===== src/rtl/stopwatch_pkg.sv =====
// Shared definitions for the stopwatch sequencing controller.
// Holds the 3-bit state encoding, the key idle level and the short debounce
// length used when simulating (the board build uses the full 10 ms value).
package stopwatch_pkg;

  typedef enum logic [2:0] {
    StIdle    = 3'd0,
    StRun     = 3'd1,
    StStop    = 3'd2,
    StLapRun  = 3'd3,
    StLapStop = 3'd4
  } sw_state_e;

  // Debounce length for simulation builds.
  localparam int unsigned SimDebounceCycles = 4;

  // Raw keys are active-low, so the released level is high.
  localparam logic KeyReleased = 1'b1;

  function automatic logic state_is_running(sw_state_e s);
    return (s == StRun) || (s == StLapRun);
  endfunction

  function automatic logic state_is_lap(sw_state_e s);
    return (s == StLapRun) || (s == StLapStop);
  endfunction

endpackage


===== src/rtl/key_conditioner.sv =====
// Conditions one raw active-low pushbutton.
// 2-FF synchroniser, then a level is accepted once DEBOUNCE_CYCLES consecutive
// identical synchronised samples have been seen. An accepted high-to-low
// transition gives one 1-cycle press pulse, DEBOUNCE_CYCLES+3 clocks after a
// stable low edge. A press is only honoured after a release has been accepted,
// so a key held through reset stays ignored until released and pressed again.
// Ports:
//   clk_i   system clock
//   rst_ni  asynchronous active-low reset (conditioner returns to released)
//   key_ni  raw asynchronous key, active-low
//   press_o one-cycle press pulse
module key_conditioner
  import stopwatch_pkg::*;
#(
  parameter int unsigned DEBOUNCE_CYCLES = 500000,
  parameter int unsigned CNT_W           = 19
) (
  input  logic clk_i,
  input  logic rst_ni,
  input  logic key_ni,
  output logic press_o
);

  localparam logic [CNT_W-1:0] RunMax = CNT_W'(DEBOUNCE_CYCLES - 1);

  logic             sync1_q, sync2_q;
  logic             last_q;
  logic [CNT_W-1:0] run_q, run_d;
  logic             stable_q, stable_d;
  logic             stable_prev_q;
  logic             armed_q, armed_d;
  logic             press_q, press_d;
  logic             same;
  logic             accept;

  // run_q is the length of the identical-sample run ending at last_q;
  // zero right after reset means no sample has been seen yet.
  always_comb begin
    same     = (sync2_q == last_q) && (run_q != '0);
    accept   = same && (run_q >= RunMax);
    run_d    = run_q;
    stable_d = stable_q;
    armed_d  = armed_q;
    if (!same) begin
      run_d = CNT_W'(1);
    end else if (run_q != RunMax) begin
      run_d = run_q + CNT_W'(1);
    end
    if (accept) begin
      stable_d = sync2_q;
      if (sync2_q) begin
        armed_d = 1'b1;
      end
    end
    press_d = stable_prev_q & ~stable_q & armed_q;
  end

  always_ff @(posedge clk_i or negedge rst_ni) begin
    if (!rst_ni) begin
      sync1_q       <= KeyReleased;
      sync2_q       <= KeyReleased;
      last_q        <= KeyReleased;
      run_q         <= '0;
      stable_q      <= KeyReleased;
      stable_prev_q <= KeyReleased;
      armed_q       <= 1'b0;
      press_q       <= 1'b0;
    end else begin
      sync1_q       <= key_ni;
      sync2_q       <= sync1_q;
      last_q        <= sync2_q;
      run_q         <= run_d;
      stable_q      <= stable_d;
      stable_prev_q <= stable_q;
      armed_q       <= armed_d;
      press_q       <= press_d;
    end
  end

  assign press_o = press_q;

endmodule


===== src/rtl/stopwatch_ctrl.sv =====
// Sequencing controller for the 4-digit BCD stopwatch.
// Conditions the start/lap/clear keys and runs the IDLE/RUN/STOP/LAP_RUN/
// LAP_STOP machine. Gates the divider tick into a registered count enable,
// issues clear and lap-capture pulses, and stops at 9999 with a sticky ovf.
// Ports:
//   clk         system clock
//   RST         asynchronous active-low reset
//   tick        one-cycle count strobe from the divider
//   key_*_n     raw active-low start/lap/clear keys
//   at_max      counter chain reads 9999
//   cnt_en      one-cycle increment enable to digit 0
//   cnt_clr     one-cycle synchronous clear to all digits
//   lap_load    one-cycle lap-register capture strobe
//   show_lap    display the lap register instead of the live count
//   running     counter advancing (RUN or LAP_RUN)
//   ovf         sticky overflow flag
module stopwatch_ctrl
  import stopwatch_pkg::*;
#(
  parameter int unsigned DEBOUNCE_CYCLES = 500000,
  parameter int unsigned CNT_W           = 19
) (
  input  logic clk,
  input  logic RST,
  input  logic tick,
  input  logic key_start_n,
  input  logic key_lap_n,
  input  logic key_clr_n,
  input  logic at_max,
  output logic cnt_en,
  output logic cnt_clr,
  output logic lap_load,
  output logic show_lap,
  output logic running,
  output logic ovf
);

  logic start_p, lap_p, clr_p;

  key_conditioner #(
    .DEBOUNCE_CYCLES(DEBOUNCE_CYCLES),
    .CNT_W          (CNT_W)
  ) u_key_start (
    .clk_i  (clk),
    .rst_ni (RST),
    .key_ni (key_start_n),
    .press_o(start_p)
  );

  key_conditioner #(
    .DEBOUNCE_CYCLES(DEBOUNCE_CYCLES),
    .CNT_W          (CNT_W)
  ) u_key_lap (
    .clk_i  (clk),
    .rst_ni (RST),
    .key_ni (key_lap_n),
    .press_o(lap_p)
  );

  key_conditioner #(
    .DEBOUNCE_CYCLES(DEBOUNCE_CYCLES),
    .CNT_W          (CNT_W)
  ) u_key_clr (
    .clk_i  (clk),
    .rst_ni (RST),
    .key_ni (key_clr_n),
    .press_o(clr_p)
  );

  sw_state_e state_q, state_d;
  logic      ovf_q, ovf_d;
  logic      cnt_en_q, cnt_en_d;
  logic      cnt_clr_q, cnt_clr_d;
  logic      lap_load_q, lap_load_d;

  // Presses are examined in clr > start > lap order, and a press the current
  // state ignores does not block a lower-priority one. An overflowing tick
  // takes precedence over any press in the running states.
  always_comb begin
    state_d    = state_q;
    ovf_d      = ovf_q;
    cnt_en_d   = 1'b0;
    cnt_clr_d  = 1'b0;
    lap_load_d = 1'b0;
    unique case (state_q)
      StIdle: begin
        if (clr_p) begin
          cnt_clr_d = 1'b1;
          ovf_d     = 1'b0;
        end else if (start_p) begin
          state_d = StRun;
        end
      end
      StRun: begin
        if (tick && at_max) begin
          state_d = StStop;
          ovf_d   = 1'b1;
        end else begin
          cnt_en_d = tick;
          if (start_p) begin
            state_d = StStop;
          end else if (lap_p) begin
            state_d    = StLapRun;
            lap_load_d = 1'b1;
          end
        end
      end
      StStop: begin
        if (clr_p) begin
          state_d   = StIdle;
          cnt_clr_d = 1'b1;
          ovf_d     = 1'b0;
        end else if (start_p && !ovf_q) begin
          state_d = StRun;
        end
      end
      StLapRun: begin
        if (tick && at_max) begin
          state_d = StLapStop;
          ovf_d   = 1'b1;
        end else begin
          cnt_en_d = tick;
          if (start_p) begin
            state_d = StLapStop;
          end else if (lap_p) begin
            state_d = StRun;
          end
        end
      end
      StLapStop: begin
        if (clr_p) begin
          state_d   = StIdle;
          cnt_clr_d = 1'b1;
          ovf_d     = 1'b0;
        end else if (start_p && !ovf_q) begin
          state_d = StLapRun;
        end else if (lap_p) begin
          state_d = StStop;
        end
      end
      default: begin
        state_d = StIdle;
      end
    endcase
  end

  always_ff @(posedge clk or negedge RST) begin
    if (!RST) begin
      state_q    <= StIdle;
      ovf_q      <= 1'b0;
      cnt_en_q   <= 1'b0;
      cnt_clr_q  <= 1'b0;
      lap_load_q <= 1'b0;
    end else begin
      state_q    <= state_d;
      ovf_q      <= ovf_d;
      cnt_en_q   <= cnt_en_d;
      cnt_clr_q  <= cnt_clr_d;
      lap_load_q <= lap_load_d;
    end
  end

  assign cnt_en   = cnt_en_q;
  assign cnt_clr  = cnt_clr_q;
  assign lap_load = lap_load_q;
  assign ovf      = ovf_q;
  assign running  = state_is_running(state_q);
  assign show_lap = state_is_lap(state_q);

endmodule

===== config.mk =====
export PLATFORM = ihp-sg13g2
export DESIGN_NAME = stopwatch_ctrl
export DESIGN_NICKNAME = d
export VERILOG_FILES = /design/src/rtl/stopwatch_pkg.sv /design/src/rtl/key_conditioner.sv /design/src/rtl/stopwatch_ctrl.sv
export SDC_FILE = /design/constraint.sdc
export NUM_CORES = 1
export LEC_CHECK = 0
export BUFFER_PORTS_ARGS = -buffer_cell sg13g2_buf_4
export CAP_MARGIN = 20
export CORE_MARGIN = 17
export CORE_UTILIZATION = 35
export CTS_CLUSTER_DIAMETER = 200
export DETAILED_ROUTE_END_ITERATION = 8
export HOLD_SLACK_MARGIN = 0.1
export PLACE_DENSITY = 0.61
export REMOVE_ABC_BUFFERS = 1
export SLEW_MARGIN = 20
export SYNTH_ARGS = -nofsm -noshare
export SYNTH_HDL_FRONTEND = slang
export SYNTH_SLANG_ARGS = --single-unit
export TNS_END_PERCENT = 30

===== constraint.sdc =====
create_clock -name clk -period 2.05 [get_ports clk]
set_clock_uncertainty 0.2 [all_clocks]
set_input_delay 0.41 -clock clk [delete_from_list [all_inputs] [get_ports clk]]
set_output_delay 0.41 -clock clk [all_outputs]
set_load 0.05 [all_outputs]

==> impl_metrics.toml, run 1 <==
[run_status]
status = "finished, violations left"
violations = "max-fanout violations"

[global_routing]
grt_pass1_wl_mm = 18.6
antenna_found_initial = 0
grtUsageTotal_pct = 4.87
grt-ovfl-total = 0
grt_max_degree = 17
grt_pass1_vias = 3207

[detailed_routing]
drtAntennaViolNets = 0
drc = 0
drt-total-wl_mm = 10.4
avgViaCountPerCell = 6.27
vias = 3055
drt-pass1-iter-count = 4
drt_iter0_markers = 176
wl_per_cell_um = 21.4

[pwr]
seqPwrFrac_pct = 53.6
p_comb_share_pct = 9.3
p_switching_mw = 0.853
power_per_cell_area_mw_per_mm2 = 521
sw_frac_of_total_pct = 18.5
ir_drop_uv = 4740
p_int_mw = 3.75
leakage_nw = 771
clkPwrFrac_pct = 37.1

[cells_and_area]
layout-drive-gt1-share_pct = 8.21
diodes = 0
area_growth_pct = 19.8
layout.nets = 485

[worst_setup_path]
critical_path.top_delay_family = "simple AND/OR/NAND/NOR gates"
cp.buffers_inverters = 1
crit_chain = "nor4_1, nand3b_1, o21ai_1, buf_1, nand2b_1, a21oi_1"
cp_data_required_time_ns = 2.01
crit_path_max_incr_delay_ns = 0.33
worstRegToRegCells = 6
crit_arrival_ns = 1.65
start_kind = "register"
path_max_fanout = 8
r2r_slack_ns = 0.37
crit_slowest_cell = "o21ai_1"
cp-end-kind = "register"
crit_type = "reg -> reg"
worstReg2RegEnd = "u_key_start.run_q[4]"
r2r_start = "u_key_start.run_q[10]"

[clock_network]
cts_resized = 0
cts_max_level = 4
cts_buffers = 17
clk_pin_slew_worst_paths_ns = 0.03
clk_path_buf_depth = 2
post_cts.repair.setup_buffers = 0
cts_tree = "built"
insertion_delay_ns = 0.29
cts_sinks = 85
root_buffer = "buf_8"

[floorplan]
die_w_um = 179
start_util_pct = 36.5
dieArea_sq_mm = 0.0321
die_h_um = 179
rows = 37
taps = 0
coreArea_sq_mm = 0.0202
io_pins = 13

[job]
max_cap_viol_count = 0

[sta]
tightest_slew_ns = 0.403
slew_headroom_pct = 83.9
fin_crit_ns = 1.68
hold_ws_ns = 0.101
tns_ns = 0
fanout_violations = 1
rsz0062_at_grt = "false"
setup_viol = 0
min_period_over_period_pct = 82.1
hold_viol = 0
slew_violations = 0
max_freq_mhz = 594

[worst_hold_path]
hold_class = "reg -> reg"
worstHoldStart = "u_key_clr.press_o"
holdPathEnd = "cnt_clr"
hold_path_depth = 2

[synth]
synth_top_area_share_pct = 56.5
ys_ff_latch = 85
syn_inst = 408
synth_top_cell_by_area = "dfrbpq_1"
syn-cell-area_sq_mm = 0.00737
yosysUniqueCellTypes = 31
ys_top_cells_by_area = "dfrbpq_1, nor2_1, xor2_1"
postSynthAreaPerCell_sq_um = 18.1
synth-seq-area-share_pct = 56.5
ys.warnings.count = 1

[placed_design]
place_hpwl_mm = 7.33
globalplace.congestion = 0.456
numPortBuffers = 12
[cells in the final DEF, fill, tap and decap left out, types with 12 or more instances in the layout]
master | netlist | final
dfrbpq_1 | 85 | 85
buf_1 | 3 | 23
dlygate4sd3_1 | 0 | 24
xor2_1 | 26 | 26
inv_1 | 27 | 38
o21ai_1 | 21 | 21
nand2_1 | 22 | 22
xnor2_1 | 18 | 18
nand4_1 | 20 | 20
nor3_1 | 16 | 16
a21oi_1 | 15 | 15
nor2_1 | 56 | 56
buf_16 | 0 | 16
nand3_1 | 24 | 24
buf_4 | 0 | 12
[state kept, by name (all words and copies together) (netlist names), 3 cells and up]
signal	flops
u_key_clr.run_q	19
state_q	3
u_key_start.run_q	19
u_key_lap.run_q	19
[metal layers]
metal   share of wire [%]  routed length [um]  up-vias  global-route usage (%)
Metal4                1.4                 146        0                       0
Metal5                  0                   0        -                       0
Metal2                 54                5590     1394                    12.3
Metal3                 45                4710       40                    7.72
Metal1                  -                   -     1621                       -
[logic make-up (layout without fill, tap and decap cells)]
group	after synthesis	count (layout)	synth area share, %
compound gates	42	42	5.42
xor+xnor	44	44	8.67
buf+inv	36	115	3.23
flops	85	85	56.5
mux	7	7	1.72
simple gates	194	194	24.4
[worst reg2reg max path, stage by stage, from the launching register on]
cell,delay (ns)
dfrbpq_1,0.21
nor4_1,0.21
nand3b_1,0.23
o21ai_1,0.33
buf_1,0.24
nand2b_1,0.11
a21oi_1,0.03
[synthesized netlist by cell type]
cell      count
o21ai_1      21
nand3_1      24
or3_1         6
nor3_2        3
nand2_2       1
nor4_1       11
and2_1        4
nor3_1       16
nand2_1      22
or2_1         6
nor2_1       56
a21oi_1      15
nand4_1      20
dfrbpq_1     85
or4_1         2
inv_1        27
and4_1        4
xor2_1       26
xnor2_1      18
buf_1         3
nor2_2        4
nor4_2        2
buf_2         5
nand2b_1      5
mux2_1        7
and3_1        3
nand3b_1      1
a22oi_1       2
a21o_1        4
buf_8         1
nor2b_1       4
[power groups by stage]
stage                     clock (mW)  combinational (mW)  sequential, mW
after floorplan                    0               0.282            2.47
after global placement             0               0.412            2.48
after detailed placement           0               0.416            2.49
after CTS                       1.74               0.435            2.47
after global routing            1.80               0.485            2.48
final                           1.71               0.429            2.47
[stage by stage]
step / worst slack, ns / total power, mW / utilization, % / instance area, sq um / cells
floorplan: 0.265 / 2.75 / - / 7280 / 399
global placement: 0.449 / 2.90 / 37.7 / 7630 / 435
detailed placement: 0.381 / 2.90 / 37.7 / 7630 / 435
CTS: 0.375 / 4.64 / 43.7 / 8830 / 487
global route: 0.192 / 4.77 / 43.7 / 8830 / 487
finish: 0.367 / 4.60 / 43.7 / 8830 / 487
[repair_timing]
item	CTS	global route
setup endpoints to repair	0	0
hold endpoints to repair	20	0
hold buffers	24	0
[worst max path at each step]
stage                                     start              endpoint  depth (start not counted)
after CTS                 u_key_start.run_q[10]  u_key_start.run_q[4]                          6
after global routing      u_key_start.run_q[10]  u_key_start.run_q[4]                          6
final                     u_key_start.run_q[10]  u_key_start.run_q[4]                          6
after floorplan           u_key_start.run_q[10]  u_key_start.stable_q                          5
after detailed placement  u_key_start.run_q[10]  u_key_start.run_q[4]                          6
after global placement    u_key_start.run_q[10]  u_key_start.run_q[4]                          6
[final cells by class]
type / instances / area [sq um]
timing repair buffer: 60 / 742
inverter: 27 / 147
fill: 1168 / 11400
sequential: 85 / 4160
multi-input combinational: 287 / 2960
clock buffer: 17 / 749
clock inverter: 11 / 59.9
No activity file was read; power rests on OpenSTA's default activity.
==> run 2, diff against run 1 <==
ABC_AREA = 1   (was unset)
clock period = 1.6 ns   (was 2.05 ns; I/O delays follow)
==> impl_metrics.toml, run 2 <==
[run_status]
violations = "max-fanout violations"
status = "finished, violations left"

[placed_design]
place_hpwl_mm = 8.20
dpl-instance-area_sq_mm = 0.00776
dpl_worst_slack_ns = 0.0393
globalplace.congestion = 0.451
numPortBuffers = 12
placed_cells = 506

[clock_network]
clk_path_buf_depth = 2
cts_sinks = 85
insertion_delay_ns = 0.30
root_buffer = "buf_8"
cts_max_level = 4
cts_buffers = 17
cts_tree = "built"
clk_pin_slew_worst_paths_ns = 0.03

[worst_setup_path]
cp-end-kind = "register"
path_max_fanout = 5
path_depth = 8
crit_path_max_incr_delay_ns = 0.23
critical_path.top_delay_family = "simple AND/OR/NAND/NOR gates"
crit_chain = "nand2_2, nor2b_2, nand2_2, nor2_2, nand4_1, nor3_2, nand4_1, a21oi_1"
crit_start = "u_key_lap.run_q[1]"
cp.buffers_inverters = 0
start_kind = "register"
r2r_start = "u_key_lap.run_q[1]"
worstReg2RegEnd = "u_key_lap.run_q[16]"
crit_slowest_cell = "nand4_1"
r2r_slack_ns = 0.03
worstRegToRegCells = 8
crit_type = "reg -> reg"
cp_data_required_time_ns = 1.56
crit_arrival_ns = 1.53

[floorplan]
taps = 0
rows = 37
die_h_um = 179
start_util_pct = 36.3
dieArea_sq_mm = 0.0319
die_w_um = 179
io_pins = 13
coreArea_sq_mm = 0.0201

[sta]
tns_ns = 0
fin_crit_ns = 1.57
slew_headroom_pct = 91.0
tightest_slew_ns = 0.226
slew_violations = 0
max_freq_mhz = 638
hold_ws_ns = 0.101
min_period_over_period_pct = 98.0
fin_ws_ns = 0.0315
hold_viol = 0
setup_viol = 0
fanout_violations = 1
rsz0062_at_grt = "true"

[global_routing]
grt-ovfl-total = 0
grtUsageTotal_pct = 5.17
grt_max_degree = 17
grt_pass1_vias = 3424
grt_pass1_wl_mm = 19.4
antenna_found_initial = 0

[pwr]
power_mw = 5.70
power_per_cell_area_mw_per_mm2 = 621
leakage_nw = 743
ir_drop_uv = 15900

[cells_and_area]
layout.nets = 572
layout_commonest_cell = "dfrbpq_1"
layout-drive-gt1-share_pct = 11.8
fillerInstances = 1186
finish.instance_area_sq_mm = 0.00918
final_cell_mix = "dfrbpq_1, inv_1, nor2_1"
fin_cells = 574
diodes = 0
fin_util_pct = 45.6
largestRegisters = "u_key_clr.run_q (19), u_key_lap.run_q (19), u_key_start.run_q (19)"
area_growth_pct = 25.6

[worst_hold_path]
hold_path_depth = 1
holdPathEnd = "u_key_clr.run_q[0]"
hold_class = "reg -> reg"
worstHoldStart = "u_key_clr.run_q[0]"

[detailed_routing]
wl_metal3_mm = 4.97
drt-total-wl_mm = 11.5
drc = 0
highest_layer = "Metal4"
drtAntennaViolNets = 0
drt_iter0_markers = 160
avgViaCountPerCell = 5.87
vias = 3370
wl_metal4_um = 175
drt-pass1-iter-count = 4
wl_per_cell_um = 20.0
wl_metal2_mm = 6.33

[synth]
synth_top_cells_by_count = "dfrbpq_1, inv_1, nor2_1"
postSynthAreaPerCell_sq_um = 15.9
synth_top_cell_by_area = "dfrbpq_1"
yosysUniqueCellTypes = 27
synth_top_area_share_pct = 57.0
yosysMostFrequentCell = "dfrbpq_1"
synth-seq-area-share_pct = 57.0
syn-cell-area_sq_mm = 0.00731
ys_top_cells_by_area = "dfrbpq_1, nor3_1, nor2_1"
ys_ff_latch = 85
ys.flop_type = "dfrbpq_1"
ys.warnings.count = 1
syn_inst = 460

[job]
max_cap_viol_count = 0
==> run 2: cell count changes after synthesis, sizes merged, moves of 6 or more <==
cell | before | now
nand3 | 24 | 31
nor2b | 4 | 15
nor3 | 19 | 51
nand2 | 23 | 59
inv | 27 | 62
a21oi | 15 | 21
xnor2 | 18 | 10
mux2 | 7 | 0
xor2 | 26 | 1
==> run 2: report_power, final <==
group	switching [mW]	internal [mW]
Combinational	0.253	0.182
Clock	0.676	1.51
Sequential	0.0493	3.02
==> run 2: repair_timing <==
item                       in CTS  in global routing
hold endpoints to repair       27                  0
hold buffers                   28                  0
setup buffers                   0                 12
setup endpoints to repair       0                 25
gates resized for setup         0                 21
==> run 2: worst max-delay path by stage <==
stage                     slack [ns]                    end
after floorplan                -0.16               show_lap
after global placement          0.09  u_key_start.run_q[16]
after detailed placement        0.04    u_key_lap.run_q[15]
after CTS                       0.02               show_lap
after global routing           -0.07    u_key_lap.run_q[16]
final                           0.03    u_key_lap.run_q[16]
==> run 2: kinds of logic after synthesis <==
kind of cell,synth area share (%)
compound gates,4.86
xor+xnor,2.18
simple gates,31.0
buf+inv,5.04
flops,57.0
==> run 2: metal layers <==
| metal | vias to the layer above | GRT usage [%] |
|---|---|---|
| Metal1 | 1817 | - |
| Metal4 | 0 | 0 |
| Metal3 | 50 | 7.98 |
| Metal2 | 1503 | 13.3 |
| Metal5 | - | 0 |
==> run 2: layout make-up <==
type                            instances  area, sq um  share of cell area, %
Sequential cell                        85         4170                   45.4
Multi-Input combinational cell        309         2830                   30.8
Timing Repair Buffer                   90         1030                   11.2
Clock buffer                           17          749                   8.16
Inverter                               62          345                   3.75
Clock inverter                         11         59.9                  0.652
==> run 2: worst register-to-register path, delay by kind of cell, from the launching register on <==
kind | cells | stage delay [ns]
AO/OA/AOI/OAI | 1 | 0.11
AND/OR/NAND/NOR | 7 | 0.94
flip-flops | 1 | 0.19
==> run 3, diff against run 2 <==
ABC_AREA = unset   (was 1)
CTS_BUF_LIST = sg13g2_buf_4   (was unset)
==> impl_metrics.toml, run 3 (synthesized netlist as in run 1, its figures left out) <==
[worst_setup_path]
cp.buffers_inverters = 1
cp_data_required_time_ns = 1.08
crit_arrival_ns = 0.97
crit_path_max_incr_delay_ns = 0.28
path_max_fanout = 8
r2r_slack_ns = 0.12
crit_chain = "nor2b_2, mux2_1, buf_4"
worstRegToRegCells = 6
worstReg2RegEnd = "u_key_start.run_q[17]"
crit_type = "reg -> out"
start_kind = "register"
crit_slowest_cell = "dfrbpq_1"
r2r_start = "u_key_start.run_q[5]"
cp-end-kind = "primary output"
critical_path.top_delay_family = "flip-flops"

[sta]
setup_viol = 0
hold_ws_ns = 0.100
max_freq_mhz = 670
tns_ns = 0
rsz0062_at_grt = "false"
tightest_slew_ns = 0.288
fin_ws_ns = 0.108
slew_violations = 0
fanout_violations = 1
hold_viol = 0
min_period_over_period_pct = 93.2
slew_headroom_pct = 88.5
fin_crit_ns = 1.49

[global_routing]
grt_max_degree = 17
use_metal2_pct = 12.0
grt_util_metal4_pct = 0
grt-ovfl-total = 0
grt_pass1_vias = 3158
antenna_found_initial = 0
grtUsageTotal_pct = 4.73
grt_pass1_wl_mm = 17.9
busiest_layer = "Metal2"
gr-usage-metal3_pct = 7.45

[clock_network]
cts_buffers = 17
clk_pin_slew_worst_paths_ns = 0.05
cts_max_level = 4
root_buffer = "buf_4"
cts_sinks = 85
insertion_delay_ns = 0.29
cts_tree = "built"
clk_path_buf_depth = 2

[pwr]
power_per_cell_area_mw_per_mm2 = 545
ir_drop_uv = 5260
leakage_nw = 770

[floorplan]
start_util_pct = 36.5
io_pins = 13
die_h_um = 179
dieArea_sq_mm = 0.0321
coreArea_sq_mm = 0.0202
die_w_um = 179
rows = 37
taps = 0

[worst_hold_path]
worstHoldStart = "u_key_start.armed_q"
hold_path_depth = 2
hold_class = "reg -> reg"
holdPathEnd = "u_key_start.armed_q"

[job]
max_cap_viol_count = 0

[placed_design]
placed_cells = 449
globalplace.congestion = 0.457
numPortBuffers = 12
dpl_worst_slack_ns = 0.0613
place_hpwl_mm = 7.57
dpl-instance-area_sq_mm = 0.00774

[cells_and_area]
layout.nets = 503
largestRegisters = "u_key_clr.run_q (19), u_key_lap.run_q (19), u_key_start.run_q (19)"
layout_commonest_cell = "dfrbpq_1"
diodes = 0
area_growth_pct = 14.9
final_cell_mix = "dfrbpq_1, nor2_1, inv_1"
fillerInstances = 1239
fin_cells = 505
finish.instance_area_sq_mm = 0.00846
layout-drive-gt1-share_pct = 9.70

[detailed_routing]
drtAntennaViolNets = 0
avgViaCountPerCell = 6.07
drt-pass1-iter-count = 4
wl_per_cell_um = 21.0
drc = 0
vias = 3066
drt_iter0_markers = 174
drt-total-wl_mm = 10.6

[run_status]
status = "finished, violations left"
violations = "max-fanout violations"
run 3: timing repair:
action | CTS | global route
hold buffers | 22 | 0
setup buffers | 0 | 6
setup endpoints to repair | 0 | 14
resized for setup | 0 | 3
endpoints found under the hold margin | 19 | 0
run 3: routing by layer:
layer	routed length, um	vias up
Metal1	-	1649
Metal2	5730	1355
Metal3	4660	60
Metal4	210	2
Metal5	12	-
run 3: power breakdown:
| group | switching (mW) | total [mW] | internal, mW |
|---|---|---|---|
| clock network | 0.476 | 0.885 | 0.408 |
| logic | 0.317 | 0.573 | 0.256 |
| registers | 0.117 | 3.15 | 3.04 |
run 3: cell type report:
type | instances | area, sq um | area share, %
clock inverters | 11 | 59.9 | 0.708
inverters | 27 | 147 | 1.74
flip-flops and latches | 85 | 4160 | 49.2
multi-input cells | 287 | 2970 | 35.1
repair buffers | 78 | 873 | 10.3
clock buffers | 17 | 247 | 2.92
run 3: stage by stage:
step	power, mW	utilization, %
2_1_floorplan	3.53	-
4_1_cts	4.63	41.6
5_1_grt	4.79	41.9
3_3_place_gp	3.72	38.3
6_report	4.61	41.9
3_5_place_dp	3.73	38.3
run 3: worst max-delay path by stage:
| stage | slack [ns] | to | cells past startpoint | startpoint |
|---|---|---|---|---|
| 6_report | 0.11 | show_lap | 3 | state_q[1] |
| 5_1_grt | 0.007 | show_lap | 3 | state_q[1] |
| 4_1_cts | 0.04 | u_key_start.run_q[18] | 5 | u_key_start.run_q[2] |
| 3_5_place_dp | 0.06 | u_key_start.run_q[4] | 6 | u_key_start.run_q[10] |
| 3_3_place_gp | 0.13 | u_key_start.run_q[4] | 6 | u_key_start.run_q[10] |
| 2_1_floorplan | -0.19 | u_key_start.stable_q | 5 | u_key_start.run_q[10] |
run 3: worst reg2reg max path, stage by stage, from the launching register on:
cell and delay [ns]:
dfrbpq_1 0.23, nand4_1 0.25, nor4_2 0.27, buf_1 0.14, nand3_1 0.10, xor2_1 0.11, nor2_1 0.06
